==> config.mk <==
export PLATFORM = ihp-sg13g2
export DESIGN_NAME = store_buffer
export DESIGN_NICKNAME = d
export VERILOG_FILES = /design/src/rtl/store_buffer.sv
export SDC_FILE = /design/constraint.sdc
export NUM_CORES = 1
export LEC_CHECK = 0
export BUFFER_PORTS_ARGS = -buffer_cell sg13g2_buf_2
export CAP_MARGIN = 20
export CORE_AREA = 20 20 402 405
export DETAILED_ROUTE_END_ITERATION = 8
export DIE_AREA = 0 0 422 425
export PLACE_DENSITY = 0.39
export SETUP_SLACK_MARGIN = 0.02
export SYNTH_ARGS = -nofsm -noshare
export SYNTH_HDL_FRONTEND = slang
export SYNTH_SLANG_ARGS = --single-unit
==> constraint.sdc <==
create_clock -name clk -period 1.45 [get_ports clk]
set_clock_uncertainty 0.1 [all_clocks]
set_input_delay 0 -clock clk [delete_from_list [all_inputs] [get_ports clk]]
set_output_delay 0 -clock clk [all_outputs]
set_load 0.05 [all_outputs]
==> src/rtl/store_buffer.sv <==
// rtl/store_buffer.sv - posted-write FIFO between MEM stage and data memory
// Drains one store per cycle; flags loads hitting a pending store word.
module store_buffer #(
    parameter int DEPTH = 4,
    parameter int PTR_W = 2
) (
    input  logic             clk,
    input  logic             reset,
    input  logic             st_valid,
    input  logic [31:0]      st_addr,
    input  logic [3:0]       st_be,
    input  logic [31:0]      st_data,
    input  logic [31:0]      st_pc,
    output logic             st_ready,
    input  logic             ld_valid,
    input  logic [31:0]      ld_addr,
    output logic             ld_hit,
    output logic             dm_we,
    output logic [31:0]      dm_addr,
    output logic [3:0]       dm_be,
    output logic [31:0]      dm_din,
    output logic [31:0]      dm_pc,
    input  logic             dm_ready,
    output logic [PTR_W:0]   count,
    output logic             empty
);

    localparam logic [PTR_W:0] FULL_CNT = (PTR_W+1)'(DEPTH);

    logic [29:0]      r_addr [DEPTH];
    logic [3:0]       r_be   [DEPTH];
    logic [31:0]      r_data [DEPTH];
    logic [31:0]      r_pc   [DEPTH];
    logic [DEPTH-1:0] r_valid;
    logic [PTR_W-1:0] r_head;
    logic [PTR_W-1:0] r_tail;
    logic [PTR_W:0]   r_count;

    logic             w_push;
    logic             w_pop;
    logic [DEPTH-1:0] w_valid_nxt;
    logic             w_hit;
    logic             w_unused_bits;

    // Byte offsets are irrelevant at word granularity.
    assign w_unused_bits = ^{st_addr[1:0], ld_addr[1:0]};

    assign st_ready = (r_count != FULL_CNT);
    assign dm_we    = (r_count != '0);
    assign w_push   = st_valid & st_ready;
    assign w_pop    = dm_we & dm_ready;
    assign count    = r_count;
    assign empty    = (r_count == '0);

    // Payload is not reset; gating by dm_we keeps outputs at zero while empty.
    assign dm_addr = dm_we ? {r_addr[r_head], 2'b00} : 32'h0;
    assign dm_be   = dm_we ? r_be[r_head]            : 4'h0;
    assign dm_din  = dm_we ? r_data[r_head]          : 32'h0;
    assign dm_pc   = dm_we ? r_pc[r_head]            : 32'h0;

    always_ff @(posedge clk) begin
        if (w_push) begin
            r_addr[r_tail] <= st_addr[31:2];
            r_be[r_tail]   <= st_be;
            r_data[r_tail] <= st_data;
            r_pc[r_tail]   <= st_pc;
        end
    end

    always_comb begin
        w_valid_nxt = r_valid;
        if (w_pop)
            w_valid_nxt[r_head] = 1'b0;
        if (w_push)
            w_valid_nxt[r_tail] = 1'b1;
    end

    always_ff @(posedge clk or negedge reset) begin
        if (!reset) begin
            r_head  <= '0;
            r_tail  <= '0;
            r_count <= '0;
            r_valid <= '0;
        end else begin
            r_valid <= w_valid_nxt;
            if (w_push)
                r_tail <= r_tail + PTR_W'(1);
            if (w_pop)
                r_head <= r_head + PTR_W'(1);
            if (w_push && !w_pop)
                r_count <= r_count + (PTR_W+1)'(1);
            else if (w_pop && !w_push)
                r_count <= r_count - (PTR_W+1)'(1);
        end
    end

    always_comb begin
        w_hit = 1'b0;
        for (int i = 0; i < DEPTH; i++) begin
            if (r_valid[i] && (r_addr[i] == ld_addr[31:2]))
                w_hit = 1'b1;
        end
    end

    assign ld_hit = ld_valid & w_hit;

endmodule
==> out/results.txt, run 1 <==
hold path endpoint = r_addr[0][9]$_DFFE_PP_
vias in the first global route = 13962
most frequent cells in the layout = 395 x dfrbpq_1, 392 x mux2_1, 392 x tiehi, 158 x buf_2, 153 x buf_8
CP startpoint kind = register
share of layout cells above drive strength 1 = 0.230
Synth area leaders = dfrbpq_1 54%, mux2_1 20%, mux4_1 10%
top cell type's share of synthesized area = 0.544
max_cap viols = 0
Die Y = 425 µm
DR DRC count = 0
Die ar. = 179000 µm²
Worst Setup End Kind = output pin
DP Cell Count = 1995
largest area contributor in the netlist = dfrbpq_1
Fin. Hold Viols = 0
Main synth FF type = dfrbpq_1
post-route ant nets = 0
drt total wl = 83800 µm
VDD IR max = 26.7 mV
Hold Path Class = input port to register
worst hold path depth = 3
1st-iter DRT viols = 317
synthesized flop and latch total = 403
largest family of logic cells by synthesized area = multiplexers
reg2reg setup slack = 0.06 ns
vias = 12040
Slew headroom = 0.891
Compound-Gate Fraction of Synth Area = 0.00360
Starting Density = 0.249
Least-Margin Pin Slew = 0.274 ns
Gate Count Post-Synth = 1320
fmax = 0.637 GHz
drt wl/cell = 37.8 µm
H-tree Lvls = 3
IO Port Bufs = 237
commonest non-fill, non-tap cell in the layout = dfrbpq_1
Num CTS Buffers = 60
max-slew violation count = 0
Critical Path AT = 1.47 ns
antenna violations before repair = 0
Total GRT Usage = 0.0598
CTS tree = done
Skew-Pair Late Insertion Delay = 0.29 ns
clock buffer depth = 3
dpl hpwl = 64500 µm
Via density = 5.44
Detailed Routing Iterations Pass 1 = 4
Worst R2R End = r_pc[0][29]$_DFFE_PP_
result of the run = finished, violations left
Layout area overhead = 39.5%
worst setup path class = register to output pin
final RePlAce weighted congestion = 0.499
Final min period = 1.57 ns
clk root buf = buf_16
crit share post-route = 1.08
Setup violations, final = 1
Die X = 422 µm
post-route insts no fill = 2213
Worst Path Required = 1.35 ns
hold path startpoint = st_addr[11]
max-fanout violation count = 0
pwr/cell area = 1290 nW/µm²
n_diodes = 0
well-tap cell count = 0
wire length of the first global-routing pass = 119000 µm
num rows = 101
Worst-path clk slew = 0.03 ns
largest net degree at the start of global routing = 9
failing checks = negative setup slack
Crit Path Max Fanout = 2
LEAKAGE = 6430 nW
Core Region = 146000 µm²
Post-DP Area = 41300 µm²
post-synthesis simple-gate area fraction = 0.0422
Unique masters post-synth = 32
setup slack after layout = -0.121 ns
post-synthesis sequential area ratio = 0.544
Avg Cell Area, Syn = 27.5 µm²
RR Startpoint = count[1]$_DFFE_PN0P_
clk sinks = 403
GRT Residual Overflow = 0
Mapped Area = 36300 µm²
design area = 50600 µm²
reg2reg path depth = 9
nets@finish = 2346
proportion of synthesized area in mux cells = 0.299
YS warnings = 1
IO Count = 244
XOR/XNOR Fraction of Synth Area = 0.0504
RSZ-0062 raised after global routing = yes
==> through the flow <==
stage	setup WS [ns]	power (mW)	util	setup TNS, ns	hold WS (ns)
global route	-0.279	68.3	0.347	-3.90	0.119
finish	-0.121	65.4	0.347	-0.121	0.187
CTS	-0.225	64.8	0.338	-0.960	0.108
floorplan	0.0309	41.4	-	0	-0.00299
global placement	-0.0351	48.2	0.284	-0.217	0.106
detailed placement	-0.00925	48.2	0.284	-0.0483	0.110
==> final cells by class <==
type	count	area (µm²)
fillers	8963	95100
flip-flops and latches	403	19800
repair buffers	555	10500
tie cells	394	2860
multi-input cells	790	14400
clock buffers	66	2990
inverters	5	34.5
==> Yosys cell counts (6+ instances only) <==
cell,count
dfrbpq_1,403
mux4_1,98
buf_1,54
nand3_1,6
buf_2,14
mux2_1,392
buf_16,20
buf_8,27
xnor2_1,124
nor4_1,8
nand4_1,28
and2_1,98
==> worst max-delay path: stages (launching register included) <==
cell	delay [ns]
dfrbpq_2	0.19
xnor2_1	0.09
buf_2	0.11
nand4_1	0.20
nor4_2	0.17
buf_2	0.11
a22oi_1	0.06
a21oi_2	0.13
buf_8	0.12
==> state kept, by name, indices dropped and copies added (netlist names) <==
name / cells
r_be: 16
count: 3
r_head: 2
r_data: 128
r_valid: 4
r_addr: 120
r_pc: 128
r_tail: 2
==> cell families (layout without fill, tap and decap cells) <==
logic type,count (synthesis),after routing
multiplexers,490,490
flip-flops,403,403
AND/OR/NAND/NOR,161,161
XOR/XNOR,126,126
buffers and inverters,125,626
AO/OA/AOI/OAI,13,13
other,2,394
==> repair_timing <==
| action | CTS | global route |
|---|---|---|
| setup endpoints to repair | 130 | 384 |
| hold buffers | 101 | 0 |
| hold endpoints to repair | 404 | 0 |
| gates resized for setup | 326 | 143 |
| setup buffers | 40 | 25 |
| pin swaps | 61 | 41 |
| gates cloned | 0 | 0 |
==> how the worst max path moves through the flow <==
stage | cells after the start | startpoint | slack (ns) | to
2_1_floorplan | 9 | count[0]$_DFFE_PN0P_ | 0.03 | r_addr[0][10]$_DFFE_PP_
3_3_place_gp | 7 | count[0]$_DFFE_PN0P_ | -0.04 | r_data[0][4]$_DFFE_PP_
3_5_place_dp | 7 | count[0]$_DFFE_PN0P_ | -0.009 | r_data[0][20]$_DFFE_PP_
4_1_cts | 7 | r_addr[2][1]$_DFFE_PP_ | -0.23 | ld_hit
5_1_grt | 8 | r_addr[3][25]$_DFFE_PP_ | -0.28 | ld_hit
6_report | 8 | r_addr[3][25]$_DFFE_PP_ | -0.12 | ld_hit
==> per-layer routing <==
layer | share of wire | wire (µm) | up-vias | GRT usage
Metal3 | 0.45 | 37800 | 34 | 0.0996
Metal4 | 0.0047 | 391 | 0 | 0
Metal2 | 0.54 | 45600 | 5418 | 0.143
Metal5 | 0 | 0 | - | 0
Metal1 | - | - | 6588 | -
==> report_power, final <==
group / total, mW / switching (mW) / internal [mW]
clock: 10.2 / 3.56 / 6.61
sequential: 25.1 / 2.33 / 22.8
combinational: 30.0 / 12.3 / 17.8
(Power assumes the default switching activity.)
==> run 2, diff against run 1 <==
Settings changed: ABC_AREA from default to 1, CORE_AREA 20 20 402 405 to 20 20 411 414, DIE_AREA 0 0 422 425 to 0 0 431 434.
==> run 2 against run 1 <==
The flow still finishes with violations (negative setup slack). Global-route usage up 0.70 points. Largest power group unchanged. Sequential power down 3%. Critical path depth up 1. Power down 7.4%. Critical endpoint is now dm_addr[18]. Wire length up 18%.
==> out/results.txt, run 2 <==
setup slack after layout = -0.0537 ns
CTS tree = done
antenna violations before repair = 1
max-slew violation count = 0
slowest cell on the critical path = dfrbpq_2
share of layout cells above drive strength 1 = 0.213
critical-path cell list = inv_4 > nand2_2 > buf_16 > buf_16 > buf_16 > o21ai_1 > a221oi_1 > nor2_1 > buf_8
slowest cell delay on critical path = 0.22 ns
Least-Margin Pin Slew = 0.357 ns
Avg Cell Area, Syn = 15.5 µm²
YS warnings = 1
commonest non-fill, non-tap cell in the layout = nand2_1
vias in the first global route = 18859
top cell type's share of synthesized area = 0.521
Die Y = 434 µm
clk sinks = 403
Critical Path AT = 1.40 ns
Unique masters post-synth = 25
Layout area overhead = 42.3%
RSZ-0062 raised after global routing = yes
Main synth FF type = dfrbpq_1
H-tree Lvls = 3
synth cell count leaders = 586 x nand2_1, 495 x o21ai_1, 403 x dfrbpq_1
hold path startpoint = ld_valid
LEAKAGE = 6550 nW
dpl hpwl = 78300 µm
reg2reg path depth = 13
crit share post-route = 1.04
Worst Path Required = 1.35 ns
1st-iter DRT viols = 740
IO Port Bufs = 237
RR Startpoint = count[0]$_DFFE_PN0P_
post-route ant nets = 0
max_cap viols = 0
Setup violations, final = 49
Largest delay share family, worst path = buffers and inverters
clock buffer depth = 3
Post-DP Area = 42900 µm²
most frequent cells in the layout = 522 x nand2_1, 495 x o21ai_1, 392 x tiehi, 388 x dfrbpq_1, 267 x nor2_1
Layout fillers = 9808
Worst Setup End Kind = output pin
Via density = 5.29
n_diodes = 0
synthesized flop and latch total = 403
Slew headroom = 0.858
leading registers by flop count = r_data x128, r_pc x128, r_addr x120
worst setup path class = register to output pin
design area = 54000 µm²
well-tap cell count = 0
Detailed Routing Iterations Pass 1 = 4
largest area contributor in the netlist = dfrbpq_1
Num CTS Buffers = 60
Die ar. = 187000 µm²
vias = 18129
IO Count = 244
Hold WS = 0.129 ns
Total GRT Usage = 0.0667
VDD IR max = 16.2 mV
Fin. Hold Viols = 0
Worst-path clk slew = 0.03 ns
GRT Residual Overflow = 0
Final min period = 1.50 ns
Worst R2R End = r_addr[0][15]$_DFFE_PP_
num rows = 103
DR DRC count = 0
CP most frequent cell = buf_16
hold path endpoint = ld_hit
worst hold path depth = 3
Hold Path Class = input port to output pin
fmax = 0.665 GHz
Mapped Area = 37900 µm²
wire length of the first global-routing pass = 143000 µm
post-synthesis sequential area ratio = 0.521
clk root buf = buf_16
max-fanout violation count = 0
Synth area leaders = dfrbpq_1 52%, o21ai_1 12%, nand2_1 11%
Starting Density = 0.249
Gate Count Post-Synth = 2452
dominant cell by count in the synthesized netlist = nand2_1
CP startpoint kind = register
Die X = 431 µm
reg2reg setup slack = 0.06 ns
Worst Path Buf+Inv = 5
Crit Path Max Fanout = 7
drt wl/cell = 29.0 µm
failing checks = negative setup slack
result of the run = finished, violations left
nets@finish = 3557
pwr/cell area = 1120 nW/µm²
largest net degree at the start of global routing = 9
drt total wl = 99100 µm
Skew-Pair Late Insertion Delay = 0.30 ns
final RePlAce weighted congestion = 0.492
Core Region = 152000 µm²
[run 2: metal layers]
layer / wire length, µm / vias to the layer above / GRT usage
Metal5: 14 / - / 0
Metal4: 1040 / 2 / 0.000110
Metal3: 43400 / 157 / 0.109
Metal2: 54700 / 8199 / 0.162
Metal1: - / 9771 / -
[run 2: power by group]
group,internal [mW],switching (mW),total (mW)
Clock,6.61,3.57,10.2
Sequential,22.1,2.31,24.4
Combinational,12.5,13.4,25.9
[run 2: tightest hold or removal path, stage by stage]
cell,delay [ns]
buf_2,0.06
nor2b_2,0.08
buf_8,0.09
[run 2: worst max path at each step]
stage / startpoint / endpoint / depth (start not counted)
finish: r_head[0]$_DFFE_PN0P_ / dm_addr[18] / 9
global placement: count[0]$_DFFE_PN0P_ / r_addr[1][21]$_DFFE_PP_ / 10
global route: r_head[0]$_DFFE_PN0P_ / dm_din[18] / 9
floorplan: count[1]$_DFFE_PN0P_ / r_pc[1][17]$_DFFE_PP_ / 10
detailed placement: count[0]$_DFFE_PN0P_ / r_pc[2][18]$_DFFE_PP_ / 9
CTS: r_head[0]$_DFFE_PN0P_ / dm_din[15] / 9
[run 2: logic make-up after synthesis]
kind of cell / after synthesis / share of synthesized area
AND/OR/NAND/NOR: 952 / 0.184
AO/OA/AOI/OAI: 608 / 0.160
buffers and inverters: 444 / 0.119
flip-flops: 403 / 0.521
XOR/XNOR: 43 / 0.0165
other: 2 / 0.000383
[run 2: per-stage QoR]
stage / TNS, ns / worst slack, ns / utilization / power, mW / cells
6_report: -1.00 / -0.0537 / 0.355 / 60.5 / 3424
5_1_grt: -18.02 / -0.210 / 0.355 / 63.7 / 3424
4_1_cts: -9.28 / -0.156 / 0.329 / 57.4 / 3383
3_5_place_dp: 0 / 0.0243 / 0.282 / 43.2 / 3191
3_3_place_gp: 0 / 0.0501 / 0.282 / 43.0 / 3191
2_1_floorplan: 0 / 0.0407 / - / 36.6 / 2844
[run 2: cell type report]
class	count	area (µm²)	share of cell area
Sequential cell	403	19800	0.366
Multi-Input combinational cell	1603	14100	0.262
Inverter	266	1480	0.0275
Tie cell	394	2860	0.0530
Clock buffer	66	2990	0.0555
Timing Repair Buffer	692	12700	0.236
[run 2: repair_timing]
action                                  4_1_cts  5_1_grt
setup buffers                                25       43
resized for setup                           331      422
endpoints found under the setup margin      109      438
pin swaps                                    79       69
hold buffers                                101        0
hold endpoints to repair                    397        0
==> run 3, diff against run 2 <==
Settings changed: ABC_AREA 1 to default, CORE_AREA 20 20 411 414 to 20 20 402 405, DIE_AREA 0 0 431 434 to 0 0 422 425.
Clock period 1.45 ns to 1.6 ns, I/O delays scaled along.
==> run 3 against run 2 <==
Sequential power decreased by 7%. Worst hold slack improved by 0.052 ns. Sequential cell count unchanged. Critical path type unchanged. Clock-buffer cell count unchanged. Final cell count decreased by 37%. Clock power decreased by 9.5%. Critical path depth decreased by 3. Critical endpoint is now ld_hit. Die area decreased by 4.1%. Power decreased by 13%. Core utilization decreased by 3.9 points. The run now ends clean.
==> out/results.txt, run 3 (synthesis results as in run 1) <==
DR DRC count = 0
slowest cell delay on critical path = 0.23 ns
largest net degree at the start of global routing = 9
max-fanout violation count = 0
Die Y = 425 µm
crit share post-route = 0.971
Num CTS Buffers = 60
wire length of the first global-routing pass = 119000 µm
GRT Residual Overflow = 0
Detailed Routing Iterations Pass 1 = 4
pwr/cell area = 1140 nW/µm²
reg2reg setup slack = 0.16 ns
Worst Setup End Kind = output pin
drt wl/cell = 38.5 µm
num rows = 101
commonest non-fill, non-tap cell in the layout = dfrbpq_1
routed length on Metal4 = 279 µm
CP startpoint kind = register
IO Port Bufs = 237
Die X = 422 µm
VDD IR max = 16.9 mV
CTS tree = done
result of the run = finished clean
Worst Path Required = 1.50 ns
antenna violations before repair = 2
Metal2 WL = 44200 µm
Metal3 wire length = 38400 µm
Die ar. = 179000 µm²
Layout area overhead = 26.8%
max-slew violation count = 0
RSZ-0062 raised after global routing = yes
Critical Path AT = 1.45 ns
worst setup path class = register to output pin
nets@finish = 2283
Setup violations, final = 0
critical-path cell list = xnor2_1 > nand4_1 > nor4_2 > a22oi_1 > a21oi_2 > buf_8
Fin. Hold Viols = 0
slowest cell on the critical path = xnor2_1
vias in the first global route = 13799
max_cap viols = 0
Worst-path clk slew = 0.03 ns
clk sinks = 403
1st-iter DRT viols = 305
Final min period = 1.55 ns
clk root buf = buf_16
Least-Margin Pin Slew = 0.285 ns
Slew headroom = 0.886
post-route ant nets = 0
vias = 11759
Hold Path Class = input port to register
share of layout cells above drive strength 1 = 0.202
drt total wl = 82900 µm
Crit Path Max Fanout = 3
most frequent cells in the layout = 396 x dfrbpq_1, 392 x mux2_1, 392 x tiehi, 259 x buf_2, 124 x xnor2_1
well-tap cell count = 0
clock buffer depth = 3
Via density = 5.47
H-tree Lvls = 3
dpl hpwl = 64500 µm
Total GRT Usage = 0.0596
Skew-Pair Late Insertion Delay = 0.30 ns
fmax = 0.644 GHz
Core Region = 146000 µm²
DP Cell Count = 1979
LEAKAGE = 6570 nW
Starting Density = 0.249
total power = 52.5 mW
final RePlAce weighted congestion = 0.501
leading registers by flop count = r_data x128, r_pc x128, r_addr x120
Layout fillers = 9286
post-route insts no fill = 2150
IO Count = 244
n_diodes = 0
[run 3: power by group]
group	internal, mW	total (mW)	switching, mW
registers	20.7	22.8	2.16
clock network	5.99	9.23	3.24
logic	10.4	20.4	10.0
[run 3: area by class of cell]
cell class | instances | area, µm² | area share
sequential | 403 | 19800 | 0.430
timing repair buffer | 492 | 5910 | 0.129
inverter | 5 | 38.1 | 0.000829
tie | 394 | 2860 | 0.0622
clock buffer | 66 | 2990 | 0.0651
multi-input combinational | 790 | 14400 | 0.314
[run 3: routing by layer]
| metal | up-vias | share of wire | global-route usage |
|---|---|---|---|
| Metal5 | - | 0.00017 | 0 |
| Metal1 | 6459 | - | - |
| Metal4 | 2 | 0.0034 | 0 |
| Metal2 | 5258 | 0.53 | 0.141 |
| Metal3 | 40 | 0.46 | 0.101 |
[run 3: critical path: cells and delay by family, from the launching register on]
family          cells  cell delay [ns]
simple gates        2             0.36
compound gates      2             0.25
xor+xnor            1             0.23
flops               1             0.20
buf+inv             1             0.12
[run 3: final timing paths]
| path | from | end | cells after the start |
|---|---|---|---|
| setup / recovery | r_addr[1][7]$_DFFE_PP_ | ld_hit | 6 |
| min in group asynchronous | reset | count[2]$_DFFE_PN0P_ | 2 |
| hold / removal | st_pc[9] | r_pc[0][9]$_DFFE_PP_ | 3 |
| hold reg to reg | r_valid[2]$_DFF_PN0_ | r_valid[2]$_DFF_PN0_ | 2 |
| setup reg to reg | count[0]$_DFFE_PN0P_ | r_pc[0][12]$_DFFE_PP_ | 7 |
| max in group asynchronous | reset | r_head[1]$_DFFE_PN0P_ | 3 |
[run 3: what timing repair did]
action	CTS	global route
endpoints found under the setup margin	108	79
pin swaps	24	25
hold buffers	101	0
endpoints found under the hold margin	404	0
resized for setup	52	46
setup buffers	1	3
[run 3: metrics by stage]
stage	utilization	hold WS (ns)	setup slack (ns)	TNS, ns	cell area (µm²)
5_1_grt	0.316	0.120	-0.140	-0.140	46000
3_5_place_dp	0.280	0.113	0.0205	0	40800
2_1_floorplan	-	-0.00299	0.0688	0	39100
6_report	0.316	0.181	0.0463	0	46000
4_1_cts	0.313	0.106	-0.0406	-0.0406	45700
3_3_place_gp	0.280	0.108	0.0781	0	40800
